$ cat config.mk
export PLATFORM = asap7
export DESIGN_NAME = vc_arbiter_ctrl
export DESIGN_NICKNAME = d
export VERILOG_FILES = /design/src/rtl/vc_arb_pkg.sv /design/src/rtl/vc_arbiter_ctrl_arb_fsm.sv /design/src/rtl/vc_arbiter_ctrl.sv
export SDC_FILE = /design/constraint.sdc
export NUM_CORES = 1
export LEC_CHECK = 0
export BUFFER_PORTS_ARGS = -buffer_cell BUFx2_ASAP7_75t_R
export CAP_MARGIN = 25
export CORE_UTILIZATION = 31
export CORNER = BC
export CTS_BUF_LIST = BUFx8_ASAP7_75t_R
export DETAILED_ROUTE_END_ITERATION = 10
export PLACE_DENSITY = 0.71
export RECOVER_POWER = 50
export SLEW_MARGIN = 20
export SYNTH_ARGS = -nofsm -noshare
export SYNTH_HDL_FRONTEND = slang
export SYNTH_SLANG_ARGS = --single-unit
$ cat constraint.sdc
# times in ps, capacitances in fF
create_clock -name clk -period 195 [get_ports clk]
set_input_delay 39 -clock clk [delete_from_list [all_inputs] [get_ports clk]]
set_output_delay 39 -clock clk [all_outputs]
set_load 0.5 [all_outputs]
$ cat src/rtl/vc_arb_pkg.sv
// ---------------------------------------------------------------------------
// vc_arb_pkg
// Shared definitions for the virtual-channel arbiter controller:
//   - FSM state encodings (3-bit, values visible on the state output)
//   - default packet width and destination-select bit
//   - state decode struct plus helper that derives the per-state outputs
// ---------------------------------------------------------------------------
package vc_arb_pkg;

  localparam int STATE_W        = 3;
  localparam int DATA_WIDTH_DEF = 6;
  localparam int DEST_BIT_DEF   = 4;

  localparam logic [2:0] ST_RESET  = 3'd0;
  localparam logic [2:0] ST_INIT   = 3'd1;
  localparam logic [2:0] ST_IDLE   = 3'd2;
  localparam logic [2:0] ST_ACTIVE = 3'd3;
  localparam logic [2:0] ST_ERROR  = 3'd4;

  // Per-state output decodes. fifo_init is low in RESET and INIT so the
  // FIFOs stay cleared until configuration has finished.
  typedef struct packed {
    logic idle;
    logic active;
    logic error;
    logic fifo_init;
  } state_dec_t;

  function automatic state_dec_t decode_state(input logic [2:0] s);
    state_dec_t d;
    d = '0;
    case (s)
      ST_IDLE: begin
        d.idle      = 1'b1;
        d.fifo_init = 1'b1;
      end
      ST_ACTIVE: begin
        d.active    = 1'b1;
        d.fifo_init = 1'b1;
      end
      ST_ERROR: begin
        d.error     = 1'b1;
        d.fifo_init = 1'b1;
      end
      default: ;
    endcase
    return d;
  endfunction

endpackage

$ cat src/rtl/vc_arbiter_ctrl_arb_fsm.sv
// ---------------------------------------------------------------------------
// arb_fsm
// State register and next-state logic of the VC arbiter controller.
//
//   state  | meaning
//   -------+-----------------------------------------------------------
//   RESET  | held by reset_L; leaves for INIT on the first clock
//   INIT   | configuration: FIFOs cleared, thresholds tracking inputs
//   IDLE   | configured, both source VCs empty
//   ACTIVE | moving packets from VC0/VC1 to D0/D1
//   ERROR  | any error flag seen; frozen until reset_L
//
// Ports
//   clk          rising-edge clock
//   reset_L      asynchronous active-low reset (forces RESET)
//   init         configuration request
//   err_any      OR of all error flags
//   src_pending  at least one source VC non-empty
//   in_flight    a pop from the previous cycle is in its push cycle
//   state        current state (encodings in vc_arb_pkg)
// ---------------------------------------------------------------------------
module arb_fsm
  import vc_arb_pkg::*;
(
  input  logic       clk,
  input  logic       reset_L,
  input  logic       init,
  input  logic       err_any,
  input  logic       src_pending,
  input  logic       in_flight,
  output logic [2:0] state
);

  logic [2:0] state_q;
  logic [2:0] state_nxt;

  always_comb begin
    state_nxt = state_q;
    case (state_q)
      ST_RESET: state_nxt = ST_INIT;
      ST_INIT: begin
        if (!init) state_nxt = ST_IDLE;
      end
      ST_IDLE: begin
        if (err_any)          state_nxt = ST_ERROR;
        else if (init)        state_nxt = ST_INIT;
        else if (src_pending) state_nxt = ST_ACTIVE;
      end
      ST_ACTIVE: begin
        // Stay until the last popped packet has had its push cycle.
        if (err_any)                        state_nxt = ST_ERROR;
        else if (init)                      state_nxt = ST_INIT;
        else if (!src_pending && !in_flight) state_nxt = ST_IDLE;
      end
      ST_ERROR: state_nxt = ST_ERROR;
      // Unused encodings recover through the normal configuration path.
      default:  state_nxt = ST_RESET;
    endcase
  end

  always_ff @(posedge clk or negedge reset_L) begin
    if (!reset_L) state_q <= ST_RESET;
    else          state_q <= state_nxt;
  end

  assign state = state_q;

endmodule

$ cat src/rtl/vc_arbiter_ctrl.sv
// ---------------------------------------------------------------------------
// vc_arbiter_ctrl
// Moves packets from two source virtual-channel FIFOs (VC0, VC1) to two
// destination FIFOs (D0, D1). VC0 has strict priority over VC1. A popped
// packet appears on the FIFO read data one cycle later and is pushed to
// D0 or D1 in that cycle, chosen by data bit DEST_BIT.
//
// Ports
//   clk, reset_L                  clock, asynchronous active-low reset
//   init                          configuration request (holds INIT)
//   umbral_vc_in, umbral_d_in     thresholds latched while in INIT
//   empty_vc0, empty_vc1          source FIFO empty flags
//   almost_full_d0/d1, full_d0/d1 destination FIFO flags
//   error_in                      error flags {D1, D0, VC1, VC0}
//   data_vc0, data_vc1            source FIFO read data
//   pop_vc0, pop_vc1              source FIFO read enables
//   push_d0, push_d1              destination FIFO write enables
//   data_out                      write data to both D FIFOs (0 when idle)
//   fifo_init                     init for all FIFOs (low clears them)
//   umbral_vc, umbral_d           latched thresholds
//   state, idle, active, error_out current state and its decodes
// ---------------------------------------------------------------------------
module vc_arbiter_ctrl
  import vc_arb_pkg::*;
#(
  parameter int DATA_WIDTH = DATA_WIDTH_DEF,
  parameter int DEST_BIT   = DEST_BIT_DEF
) (
  input  logic                  clk,
  input  logic                  reset_L,
  input  logic                  init,
  input  logic [3:0]            umbral_vc_in,
  input  logic [3:0]            umbral_d_in,
  input  logic                  empty_vc0,
  input  logic                  empty_vc1,
  input  logic                  almost_full_d0,
  input  logic                  almost_full_d1,
  input  logic                  full_d0,
  input  logic                  full_d1,
  input  logic [3:0]            error_in,
  input  logic [DATA_WIDTH-1:0] data_vc0,
  input  logic [DATA_WIDTH-1:0] data_vc1,
  output logic                  pop_vc0,
  output logic                  pop_vc1,
  output logic                  push_d0,
  output logic                  push_d1,
  output logic [DATA_WIDTH-1:0] data_out,
  output logic                  fifo_init,
  output logic [3:0]            umbral_vc,
  output logic [3:0]            umbral_d,
  output logic [2:0]            state,
  output logic                  idle,
  output logic                  active,
  output logic                  error_out
);

  logic                  err_any;
  logic                  src_pending;
  logic                  pop_ok;
  logic                  valid_q;
  logic                  sel_q;
  logic                  push_valid;
  logic [DATA_WIDTH-1:0] rd_data;
  logic [3:0]            umbral_vc_q;
  logic [3:0]            umbral_d_q;
  state_dec_t            dec;

  assign err_any     = |error_in;
  assign src_pending = ~empty_vc0 | ~empty_vc1;

  arb_fsm u_fsm (
    .clk         (clk),
    .reset_L     (reset_L),
    .init        (init),
    .err_any     (err_any),
    .src_pending (src_pending),
    .in_flight   (valid_q),
    .state       (state)
  );

  assign dec       = decode_state(state);
  assign idle      = dec.idle;
  assign active    = dec.active;
  assign error_out = dec.error;
  assign fifo_init = dec.fifo_init;

  // Any destination near full, an error, or a configuration request stops
  // new pops immediately; packets already popped still complete.
  assign pop_ok = dec.active & ~almost_full_d0 & ~almost_full_d1 &
                  ~full_d0 & ~full_d1 & ~err_any & ~init;

  assign pop_vc0 = pop_ok & ~empty_vc0;
  assign pop_vc1 = pop_ok & ~empty_vc1 & empty_vc0;

  always_ff @(posedge clk or negedge reset_L) begin
    if (!reset_L) begin
      valid_q <= 1'b0;
      sel_q   <= 1'b0;
    end else begin
      valid_q <= pop_vc0 | pop_vc1;
      sel_q   <= pop_vc1;
    end
  end

  // Thresholds follow the inputs for the whole INIT stay and freeze on exit.
  always_ff @(posedge clk or negedge reset_L) begin
    if (!reset_L) begin
      umbral_vc_q <= '0;
      umbral_d_q  <= '0;
    end else if (state == ST_INIT) begin
      umbral_vc_q <= umbral_vc_in;
      umbral_d_q  <= umbral_d_in;
    end
  end

  assign umbral_vc = umbral_vc_q;
  assign umbral_d  = umbral_d_q;

  // A packet whose push cycle falls outside ACTIVE is dropped.
  assign push_valid = valid_q & dec.active;
  assign rd_data    = sel_q ? data_vc1 : data_vc0;
  assign data_out   = push_valid ? rd_data : '0;
  assign push_d0    = push_valid & ~rd_data[DEST_BIT];
  assign push_d1    = push_valid &  rd_data[DEST_BIT];

endmodule

Word level (Yosys, flattened, before mapping) --
Cells that the tools add are included.
Storage, ports and cells: output and inout port bits 25, logic and storage cells 56, register bits after elaboration 13, input port bits 33
Operators by class: bitwise logic cells 23, multiplexer cells 14, reduce and logical (&&, ||, !) cells 7, eq/ne operators 7
Operators with widths (number):
- $mux 3 | 7
- $pmux 3 s5 | 1
- $and 1x1->1 | 12
- $mux 6 | 2
- $not 1->1 | 9
- $ne 4x3->1 const B | 2
- $eq 3x2->1 const B | 2
- $mux 1 | 4
- $reduce_or 4->1 | 1
- $eq 3x1->1 const B | 1
- $eq 3x3->1 const B | 1
- $logic_not 3->1 | 1
- $reduce_and 3->1 | 1
- $reduce_or 3->1 | 1
- $logic_not 1->1 | 2
- $ne 2x2->1 const B | 1
- $or 1x1->1 | 2
- $logic_and 1x1->1 | 1

Logic depth before layout (Yosys ltp) --
Gate-level depths: netlist of the first run.
depth after elaboration 11, mapped depth 4, mapped depth without buffers 3

By module --
A second synthesis of the first run with hierarchy kept.
Second synthesis, totals: cell total of the unflattened synthesis 101, area, all modules 12.408 um^2
By module, submodules not included:
- vc_arbiter_ctrl | cells an instance 80, times used 1, area each 9.783 um^2, sequential area each 3.791 um^2
- arb_fsm | cells an instance 21, times used 1, area each 2.624 um^2, sequential area each 1.137 um^2

Worst setup path before layout of the first run --
OpenSTA, ideal clock, no wires.
path type flip-flop to output port, start point register u_fsm.state_q[1], in the netlist u_fsm.state[1], end point output data_out[4], path slack 23.5 ps, arrival 132.5 ps, data required time 156.0 ps, cell stages (with the launch flop) 5, cells stage by stage DFFASRHQNx1 -> BUFx2 -> OR4x1 -> NOR2x1 -> BUFx2
Between the ends: cells in the longest elaborated chain, start to end 4
Ends and longest elaborated chain:
- start: declaration | line vc_arbiter_ctrl_arb_fsm.sv:34 | logic [2:0] state_q;
- start signal: assignment | line vc_arbiter_ctrl_arb_fsm.sv:63 | else state_q <= state_nxt;
- $eq 3x2->1 | line vc_arb_pkg.sv:32 | case (s)
- $mux 1 | line vc_arb_pkg.sv:32
- $and 1x1->1 | line vc_arbiter_ctrl.sv:120 | assign push_valid = valid_q & dec.active;
- $mux 6 | line vc_arbiter_ctrl.sv:122 | assign data_out = push_valid ? rd_data : '0;
- end: declaration | line vc_arbiter_ctrl.sv:47 | output logic [DATA_WIDTH-1:0] data_out,
Every way passes these cells.

Final worst setup path of the first run --
start point register u_fsm.state_q[1], in the netlist u_fsm.state[1], end point output pop_vc1
Between the ends: cells in the longest elaborated chain, start to end 10
Ends and longest elaborated chain:
- $eq 3x2->1 | line vc_arb_pkg.sv:32
- $mux 1 | line vc_arb_pkg.sv:32
- $and 1x1->1 (3 in series) | line vc_arbiter_ctrl.sv:89 | assign pop_ok = dec.active & ~almost_full_d0 & ~almost_full_d1 &
- $and 1x1->1 (3 in series) | line vc_arbiter_ctrl.sv:90 | ~full_d0 & ~full_d1 & ~err_any & ~init;
- $and 1x1->1 (2 in series) | line vc_arbiter_ctrl.sv:93 | assign pop_vc1 = pop_ok & ~empty_vc1 & empty_vc0;
- end: declaration | line vc_arbiter_ctrl.sv:44 | output logic pop_vc1,
Every way passes these cells.

==> flow_metrics.env, run 1 <==
export IMPL_status="complete, but fails checks"
export IMPL_violations="setup timing"
export IMPL_maxCapViolCount=0
export IMPL_die_height_um=8.31
export IMPL_fp_row_count=23
export IMPL_cp_required_ps=156
export IMPL_dpl_hpwl_um=258
export IMPL_ys_ff_latch=13
export IMPL_fin_crit_ps=204
export IMPL_timing_rr_start="u_fsm.state[1]"
export IMPL_fin_crit_sh_pct=105
export IMPL_skew_ps=0.927
export IMPL_post_route_util_pct=51.0
export IMPL_overflow=0
export IMPL_ir_drop_mv=9.34
export IMPL_setup_slack_ps=-9.04
export IMPL_yosysWarnings=1
export IMPL_n_antenna_cell=0
export IMPL_tritoncts_num_sinks=13
export IMPL_synth_common_cells="15 x INVx1, 13 x DFFASRHQNx1, 9 x AND2x2, 9 x AND4x1"
export IMPL_cts_hold_buf=0
export IMPL_syn_avg_cell_area_um2=0.128
export IMPL_end_kind="primary output"
export IMPL_use_m4_pct=2.32
export IMPL_cts_tree="done"
export IMPL_grtUsageTotal_pct=5.98
export IMPL_fin_cells=221
export IMPL_crit_path_max_incr_delay_ps=53
export IMPL_crit_path_cell_trace="INVx4 > AND4x1 > AND4x2 > BUFx3"
export IMPL_place_inst=209
export IMPL_power_density_mw_per_mm2=32100
export IMPL_final_setup_tns_ps=-43.6
export IMPL_via_per_inst=5.41
export IMPL_final_setup_viol_count=11
export IMPL_arrival_ps=165
export IMPL_place_ws_ps=13.6
export IMPL_synth_cell_types=24
export IMPL_die_w_um=8.31
export IMPL_port_buffers=57
export IMPL_synth_top_cells_by_area="DFFASRHQNx1 40%, AND4x1 7.4%, AND2x2 6.4%, INVx1 5.3%, AND3x2 5.0%"
export IMPL_ctsHtreeMaxLevel=1
export IMPL_gp_congestion=0.501
export IMPL_multi_input_area_um2=6.07
export IMPL_insertion_delay_ps=33
export IMPL_maxSlewViolCount=0
export IMPL_clk_path_buf_depth=2
export IMPL_async_reset_ff_share_pct=100
export IMPL_pin_count=58
export IMPL_cts_inserted_buffers=3
export IMPL_p_leak_nw=11.1
export IMPL_netlist_area_um2=12.3
export IMPL_num_vias=1195
export IMPL_path_max_fanout=3
export IMPL_seq_area_frac_synth_pct=40.0
export IMPL_layout_nets=209
export IMPL_tightest_slew_ps=46.1
export IMPL_cp_start_kind="flip-flop"
export IMPL_fp_dieArea_um2=69.0
export IMPL_fill_cells=217
export IMPL_layout_area_seq_um2=4.93
export IMPL_synth_top_cell_area_share_pct=40.0
export IMPL_grt_max_degree=14
export IMPL_critPathSlowestCell="DFFASRHQNx1"
export IMPL_path_class="reg2out"
export IMPL_post_drt_wl_per_cell_um=1.44
export IMPL_clk_pin_slew_worst_paths_ps=9
export IMPL_rsz0062_at_grt="yes"
export IMPL_drtIter0Drc=42
export IMPL_crit_path_start="u_fsm.state[1]"
export IMPL_use_m3_pct=12.0
export IMPL_start_util_pct=31.7
export IMPL_timing_fmax_ghz=4.90
export IMPL_core_area_um2=38.9
export IMPL_hp_class="in2async"
export IMPL_yosys_area_top_type="DFFASRHQNx1"
export IMPL_yosysMostFrequentCell="INVx1"
export IMPL_synthCells=96
export IMPL_drive_above_1_share_pct=60.0
export IMPL_area_growth_syn_to_layout_pct=60.9
export IMPL_grt_pass1_wl_um=522
export IMPL_drtPass1Iterations=3
export IMPL_totalWireLength_um=319
export IMPL_grt_pass1_vias=1247
export IMPL_hold_slack_ps=8.63
export IMPL_ys_flop_type="DFFASRHQNx1"
export IMPL_slew_headroom_pct=85.6
export IMPL_cts_root_buf="BUFx8"
export IMPL_top_usage_layer="M3"
export IMPL_drtAntennaViolNets=0
export IMPL_grt_use_m2_pct=11.0
export IMPL_post_route_drc_count=0
export IMPL_hold_viol=0
## layout make-up
| cell class | count | area share [%] |
|---|---|---|
| Clock buffer | 3 | 2.65 |
| Clock inverter | 1 | 0.220 |
| Inverter | 18 | 4.34 |
| Multi-Input combinational cell | 58 | 30.6 |
| Sequential cell | 13 | 24.8 |
| Tap cell | 46 | 6.76 |
| Tie cell | 13 | 2.87 |
| Timing Repair Buffer | 69 | 27.8 |
## registers in the layout (all words and copies together) (netlist names)
name	count
valid_q	1
umbral_d	4
umbral_vc	4
sel_q	1
u_fsm.state	3
## critical path: cells and delay by family, from the launching register on
kind | cells | cell delay, ps
and+or+nand+nor | 2 | 55
DFF | 1 | 53
buffers and inverters | 2 | 24
## cells in the final DEF (no fill, tap or decap), drive strengths merged
cell type  Yosys  layout
AND4          10      10
AO31           1       1
INV           18      19
NOR2           3       3
OR2            1       1
TIEHI          1      13
AOI21          3       3
AO21          12      12
BUF            6      72
OR3            1       1
AND2           9       9
AOI211         1       1
DFFASRHQN     13      13
AND3          11      11
OA211          3       3
OR4            3       3
## metrics by stage
step                      cell area [um^2]  power, mW
after floorplan                       12.9      0.398
after global placement                18.1      0.476
after detailed placement              18.1      0.478
after CTS                             19.2      0.608
after global routing                  19.8      0.660
final                                 19.8      0.638
## per-layer routing
metal  up-vias  routed length [um]
M5           0                  32
M4          40                  29
M1         470                   -
M6           0                   0
M2         598                 103
M3          87                 153
M7           -                   0
## power by group
group / internal [mW] / leakage, nW / total [mW] / switching (mW)
sequential: 0.154 / 1.47 / 0.178 / 0.0244
combinational: 0.203 / 9.18 / 0.353 / 0.149
clock: 0.0707 / 0.473 / 0.107 / 0.0365
## final timing paths
kind | end | slack, ps | cells past startpoint
min in group clk | sel_q | 23 | 2
min | umbral_vc[3] | 9 | 1
max | pop_vc1 | -9 | 4
max in group asynchronous | u_fsm.state[1] | 176 | 1
max reg2reg | umbral_d[3] | 54 | 4
min reg2reg | umbral_vc[1] | 40 | 1
## logic make-up after synthesis
kind of cell,synth area share (%)
buf+inv,12.1
other cells,0.355
compound gates,18.2
flops,40.0
simple gates,29.4
## timing repair
item | 4_1_cts | 5_1_grt
gates resized for setup | 4 | 9
pin swaps | 1 | 2
endpoints found under the setup margin | 10 | 11
setup buffers | 5 | 3
No activity file was read; power rests on OpenSTA's default activity.
==> run 2, diff against run 1 <==
--- a/config.mk
+++ b/config.mk
@@ -13,6 +13,7 @@
 export DETAILED_ROUTE_END_ITERATION = 10
 export PLACE_DENSITY = 0.71
 export RECOVER_POWER = 50
+export SKIP_CTS_REPAIR_TIMING = 1
 export SLEW_MARGIN = 20
 export SYNTH_ARGS = -nofsm -noshare
 export SYNTH_HDL_FRONTEND = slang
==> run 2 against run 1 <==
Net effect:
- the run still ends with setup timing unresolved
- cell count down 2.3%
- wire length fell by 2.8%
- register-to-register slack gained 6 ps
- combinational power down 11%
- die area stayed put
- critical path depth unchanged
- setup slack worse by 0.52 ps
- largest power group unchanged
- highest routed layer unchanged
==> flow_metrics.env, run 2 (same netlist as run 1, synthesis figures left out) <==
export IMPL_num_vias=1164
export IMPL_cp_required_ps=156
export IMPL_final_cell_mix="55 x BUFx2, 15 x INVx1, 13 x DFFASRHQNx1, 13 x TIEHIx1"
export IMPL_gp_congestion=0.501
export IMPL_hp_class="in2async"
export IMPL_pin_count=58
export IMPL_ir_drop_mv=8.98
export IMPL_via_per_inst=5.39
export IMPL_layout_nets=204
export IMPL_power_density_mw_per_mm2=31400
export IMPL_drtIter0Drc=28
export IMPL_n_antenna_cell=0
export IMPL_slew_headroom_pct=85.6
export IMPL_die_w_um=8.31
export IMPL_cp_start_kind="flip-flop"
export IMPL_fin_crit_ps=205
export IMPL_post_drt_wl_per_cell_um=1.44
export IMPL_port_buffers=57
export IMPL_start_util_pct=31.7
export IMPL_cts_tree="done"
export IMPL_end_kind="primary output"
export IMPL_final_setup_tns_ps=-60.5
export IMPL_placed_cell_area_um2=18.1
export IMPL_cts_inserted_buffers=3
export IMPL_final_cell_area_um2=19.0
export IMPL_area_growth_syn_to_layout_pct=54.3
export IMPL_drtPass1Iterations=2
export IMPL_die_height_um=8.31
export IMPL_path_max_fanout=6
export IMPL_skew_ps=0.765
export IMPL_cts_root_buf="BUFx8"
export IMPL_tritoncts_num_sinks=13
export IMPL_fin_cells=216
export IMPL_path_class="reg2out"
export IMPL_mostFrequentLayoutCell="BUFx2"
export IMPL_dpl_hpwl_um=258
export IMPL_maxCapViolCount=0
export IMPL_overflow=0
export IMPL_place_inst=209
export IMPL_ctsHtreeMaxLevel=1
export IMPL_grtUsageTotal_pct=5.86
export IMPL_p_leak_nw=10.0
export IMPL_grt_pass1_wl_um=513
export IMPL_violations="setup timing"
export IMPL_insertion_delay_ps=33
export IMPL_timing_fmax_ghz=4.89
export IMPL_setup_slack_ps=-9.55
export IMPL_hold_viol=0
export IMPL_multi_input_area_um2=5.89
export IMPL_fin_crit_sh_pct=105
export IMPL_clk_pin_slew_worst_paths_ps=9
export IMPL_fp_dieArea_um2=69.0
export IMPL_drtAntennaViolNets=0
export IMPL_status="complete, but fails checks"
export IMPL_maxSlewViolCount=0
export IMPL_tightest_slew_ps=46.2
export IMPL_totalWireLength_um=310
export IMPL_route_m3_wl_um=147
export IMPL_core_area_um2=38.9
export IMPL_arrival_ps=166
export IMPL_drive_above_1_share_pct=58.8
export IMPL_final_setup_viol_count=11
export IMPL_rsz0062_at_grt="yes"
export IMPL_wl_m4_um=30
export IMPL_wl_m2_um=98
export IMPL_post_route_drc_count=0
export IMPL_grt_max_degree=14
export IMPL_grt_pass1_vias=1233
export IMPL_fill_cells=223
export IMPL_clk_path_buf_depth=2
export IMPL_layout_area_seq_um2=4.93
export IMPL_fp_row_count=23
==> run 2: changes by cell type in the layout (fill, tap and decap cells not counted) <==
cell,before,now
AND2x4,1,0
BUFx4f,0,2
INVx2,2,3
AND3x4,1,0
BUFx3,13,7
BUFx6f,4,0
BUFx2,52,55
AND2x2,8,9
INVx1,16,15
AND3x1,3,4
==> run 2: cell type report <==
class,instances,area share [%]
multi-input combinational,58,31.0
clock inverter,1,0.230
tie,13,2.99
tap,46,7.05
clock buffer,3,2.76
inverter,18,4.60
timing repair buffer,64,25.5
sequential,13,25.9
==> run 2: stage by stage <==
step / utilization (%) / worst slack, ps / total power [mW] / hold WS, ps
finish: 48.9 / -9.55 / 0.598 / 8.62
global route: 48.9 / -12.0 / 0.620 / 10.2
global placement: 46.5 / 15.0 / 0.476 / 39.1
floorplan: - / 23.5 / 0.398 / 22.1
CTS: 47.9 / -9.65 / 0.586 / 9.15
detailed placement: 46.5 / 13.6 / 0.478 / 39.6
==> run 2: final timing paths <==
path	from	to	slack [ps]	depth (start not counted)
hold reg to reg	umbral_vc[1]	umbral_vc[1]	40	1
max in group asynchronous	reset_L	valid_q	177	1
setup / recovery	u_fsm.state[1]	pop_vc1	-10	4
min in group clk	empty_vc0	sel_q	23	2
setup reg to reg	u_fsm.state[2]	umbral_d[3]	60	4
hold / removal	reset_L	umbral_vc[3]	9	1
==> run 2: critical path: stages (launching register included) <==
cell and delay, ps:
DFFASRHQNx1 51, INVx4 12, AND4x1 28, AND4x2 28, BUFx3 13
==> run 2: power by group <==
group	total (mW)	internal, mW	switching [mW]
registers	0.177	0.154	0.0238
clock network	0.107	0.0707	0.0364
logic	0.314	0.173	0.140
total	0.598	0.397	0.201
==> run 2: layer usage <==
| metal | vias up | track usage (%) | part of all wire (%) |
|---|---|---|---|
| M2 | 580 | 10.7 | 32 |
| M3 | 84 | 11.8 | 47 |
| M4 | 40 | 2.32 | 9.7 |
| M7 | - | 0 | 0 |
| M6 | 0 | 0 | 0 |
| M1 | 460 | - | - |
| M5 | 0 | 4.10 | 11 |
==> run 3, diff against run 2 <==
--- a/config.mk
+++ b/config.mk
@@ -7,11 +7,13 @@
 export LEC_CHECK = 0
 export BUFFER_PORTS_ARGS = -buffer_cell BUFx2_ASAP7_75t_R
 export CAP_MARGIN = 25
-export CORE_UTILIZATION = 31
+export CELL_PAD_IN_SITES_DETAIL_PLACEMENT = 2
+export CELL_PAD_IN_SITES_GLOBAL_PLACEMENT = 2
+export CORE_UTILIZATION = 26
 export CORNER = BC
 export CTS_BUF_LIST = BUFx8_ASAP7_75t_R
 export DETAILED_ROUTE_END_ITERATION = 10
-export PLACE_DENSITY = 0.71
+export PLACE_DENSITY = 0.93
 export RECOVER_POWER = 50
 export SKIP_CTS_REPAIR_TIMING = 1
 export SLEW_MARGIN = 20
==> run 3 against run 2 <==
Net effect:
- the flow still finishes with violations (setup timing)
- sequential power barely moved
- register-to-register slack got worse by 9 ps
- setup slack better by 1.9 ps
- power up 2.2%
- clock power about the same
- fmax increased by 0.96%
- die area up 14%
- wire length rose by 32%
- cell count up 2.8%
- clock skew is 0.12 ps higher
- critical endpoint unchanged
- largest power group unchanged
==> flow_metrics.env, run 3 (same netlist as run 1, synthesis figures left out) <==
export IMPL_port_buffers=57
export IMPL_start_util_pct=26.6
export IMPL_dpl_hpwl_um=331
export IMPL_totalWireLength_um=409
export IMPL_tightest_slew_ps=47.7
export IMPL_cp_required_ps=156
export IMPL_grtUsageTotal_pct=6.17
export IMPL_p_leak_nw=10.2
export IMPL_cts_tree="done"
export IMPL_place_inst=213
export IMPL_via_per_inst=5.44
export IMPL_hold_viol=0
export IMPL_arrival_ps=164
export IMPL_clk_path_buf_depth=2
export IMPL_crit_path_cell_trace="INVx4 > AND4x1 > AND4x2 > BUFx3"
export IMPL_area_growth_syn_to_layout_pct=56.4
export IMPL_fp_dieArea_um2=79.0
export IMPL_fin_cells=222
export IMPL_insertion_delay_ps=32
export IMPL_fp_row_count=25
export IMPL_post_route_drc_count=0
export IMPL_crit_path_start="u_fsm.state[1]"
export IMPL_path_class="reg2out"
export IMPL_fill_cells=323
export IMPL_maxCapViolCount=0
export IMPL_crit_path_max_incr_delay_ps=51
export IMPL_core_area_um2=46.3
export IMPL_maxSlewViolCount=0
export IMPL_crit_family="simple AND/OR/NAND/NOR gates"
export IMPL_hp_class="in2async"
export IMPL_post_drt_wl_per_cell_um=1.84
export IMPL_path_max_fanout=5
export IMPL_final_setup_viol_count=10
export IMPL_gp_congestion=0.537
export IMPL_timing_fmax_ghz=4.94
export IMPL_hold_slack_ps=9.53
export IMPL_drtIter0Drc=6
export IMPL_power_density_mw_per_mm2=31700
export IMPL_end_kind="primary output"
export IMPL_setup_slack_ps=-7.60
export IMPL_wl_m4_um=48
export IMPL_critPathSlowestCell="DFFASRHQNx1"
export IMPL_drtAntennaViolNets=0
export IMPL_violations="setup timing"
export IMPL_wl_m2_um=136
export IMPL_n_antenna_cell=0
export IMPL_final_cell_mix="55 x BUFx2, 15 x INVx1, 13 x DFFASRHQNx1, 13 x TIEHIx1, 10 x BUFx3"
export IMPL_final_setup_tns_ps=-53.7
export IMPL_cts_root_buf="BUFx8"
export IMPL_rsz0062_at_grt="yes"
export IMPL_clk_pin_slew_worst_paths_ps=9
export IMPL_grt_pass1_vias=1259
export IMPL_num_vias=1208
export IMPL_route_m3_wl_um=202
export IMPL_cp_num_buf_inv=2
export IMPL_ir_drop_mv=5.08
export IMPL_skew_ps=0.885
export IMPL_mostFrequentLayoutCell="BUFx2"
export IMPL_overflow=0
export IMPL_tritoncts_num_sinks=13
export IMPL_timing_rr_start="u_fsm.state[1]"
export IMPL_fin_crit_sh_pct=104
export IMPL_fin_crit_ps=203
export IMPL_drtPass1Iterations=2
export IMPL_grt_pass1_wl_um=620
export IMPL_layout_nets=206
export IMPL_drive_above_1_share_pct=59.3
export IMPL_slew_headroom_pct=85.1
export IMPL_ctsHtreeMaxLevel=1
export IMPL_status="complete, but fails checks"
export IMPL_cp_start_kind="flip-flop"
export IMPL_die_w_um=8.89
export IMPL_cts_inserted_buffers=3
export IMPL_grt_max_degree=14
export IMPL_die_height_um=8.89
export IMPL_pin_count=58
==> run 3: worst paths after layout <==
| kind | slack (ps) | depth (start not counted) | to |
|---|---|---|---|
| max | -8 | 4 | pop_vc1 |
| min | 10 | 1 | umbral_vc[0] |
| max reg2reg | 52 | 4 | sel_q |
| min in group clk | 31 | 3 | umbral_d[2] |
| max in group asynchronous | 176 | 1 | umbral_vc[1] |
| min reg2reg | 41 | 1 | umbral_vc[1] |
==> run 3: final cells by class <==
class	instances	area [um^2]	area share, %
Clock buffer	3	0.525	2.72
Clock inverter	1	0.0437	0.227
Inverter	18	0.875	4.54
Multi-Input combinational cell	58	5.89	30.5
Sequential cell	13	4.93	25.5
Tap cell	50	1.46	7.56
Tie cell	13	0.569	2.95
Timing Repair Buffer	66	5.00	25.9
==> run 3: through the flow <==
stage,setup slack [ps],power [mW],area (um^2),util (%)
after global routing,-12.1,0.635,19.3,41.7
after detailed placement,13.2,0.487,18.2,39.3
after CTS,-13.1,0.593,18.8,40.5
after floorplan,23.5,0.398,12.9,-
after global placement,14.7,0.476,18.2,39.3
final,-7.60,0.611,19.3,41.7
==> run 3: metal layers <==
| layer | vias up | part of all wire [%] | global-route usage, % |
|---|---|---|---|
| M1 | 464 | - | - |
| M2 | 636 | 33 | 12.7 |
| M3 | 83 | 49 | 12.5 |
| M4 | 25 | 12 | 2.43 |
| M5 | 0 | 5.1 | 2.44 |
| M6 | 0 | 0 | 0 |
| M7 | - | 0 | 0 |
==> run 3: where the power goes <==
group          internal, mW  leakage [nW]  switching, mW  total, mW
Combinational         0.176          8.24          0.150      0.326
Sequential            0.154          1.47         0.0251      0.179
Clock                0.0707         0.473         0.0360      0.107
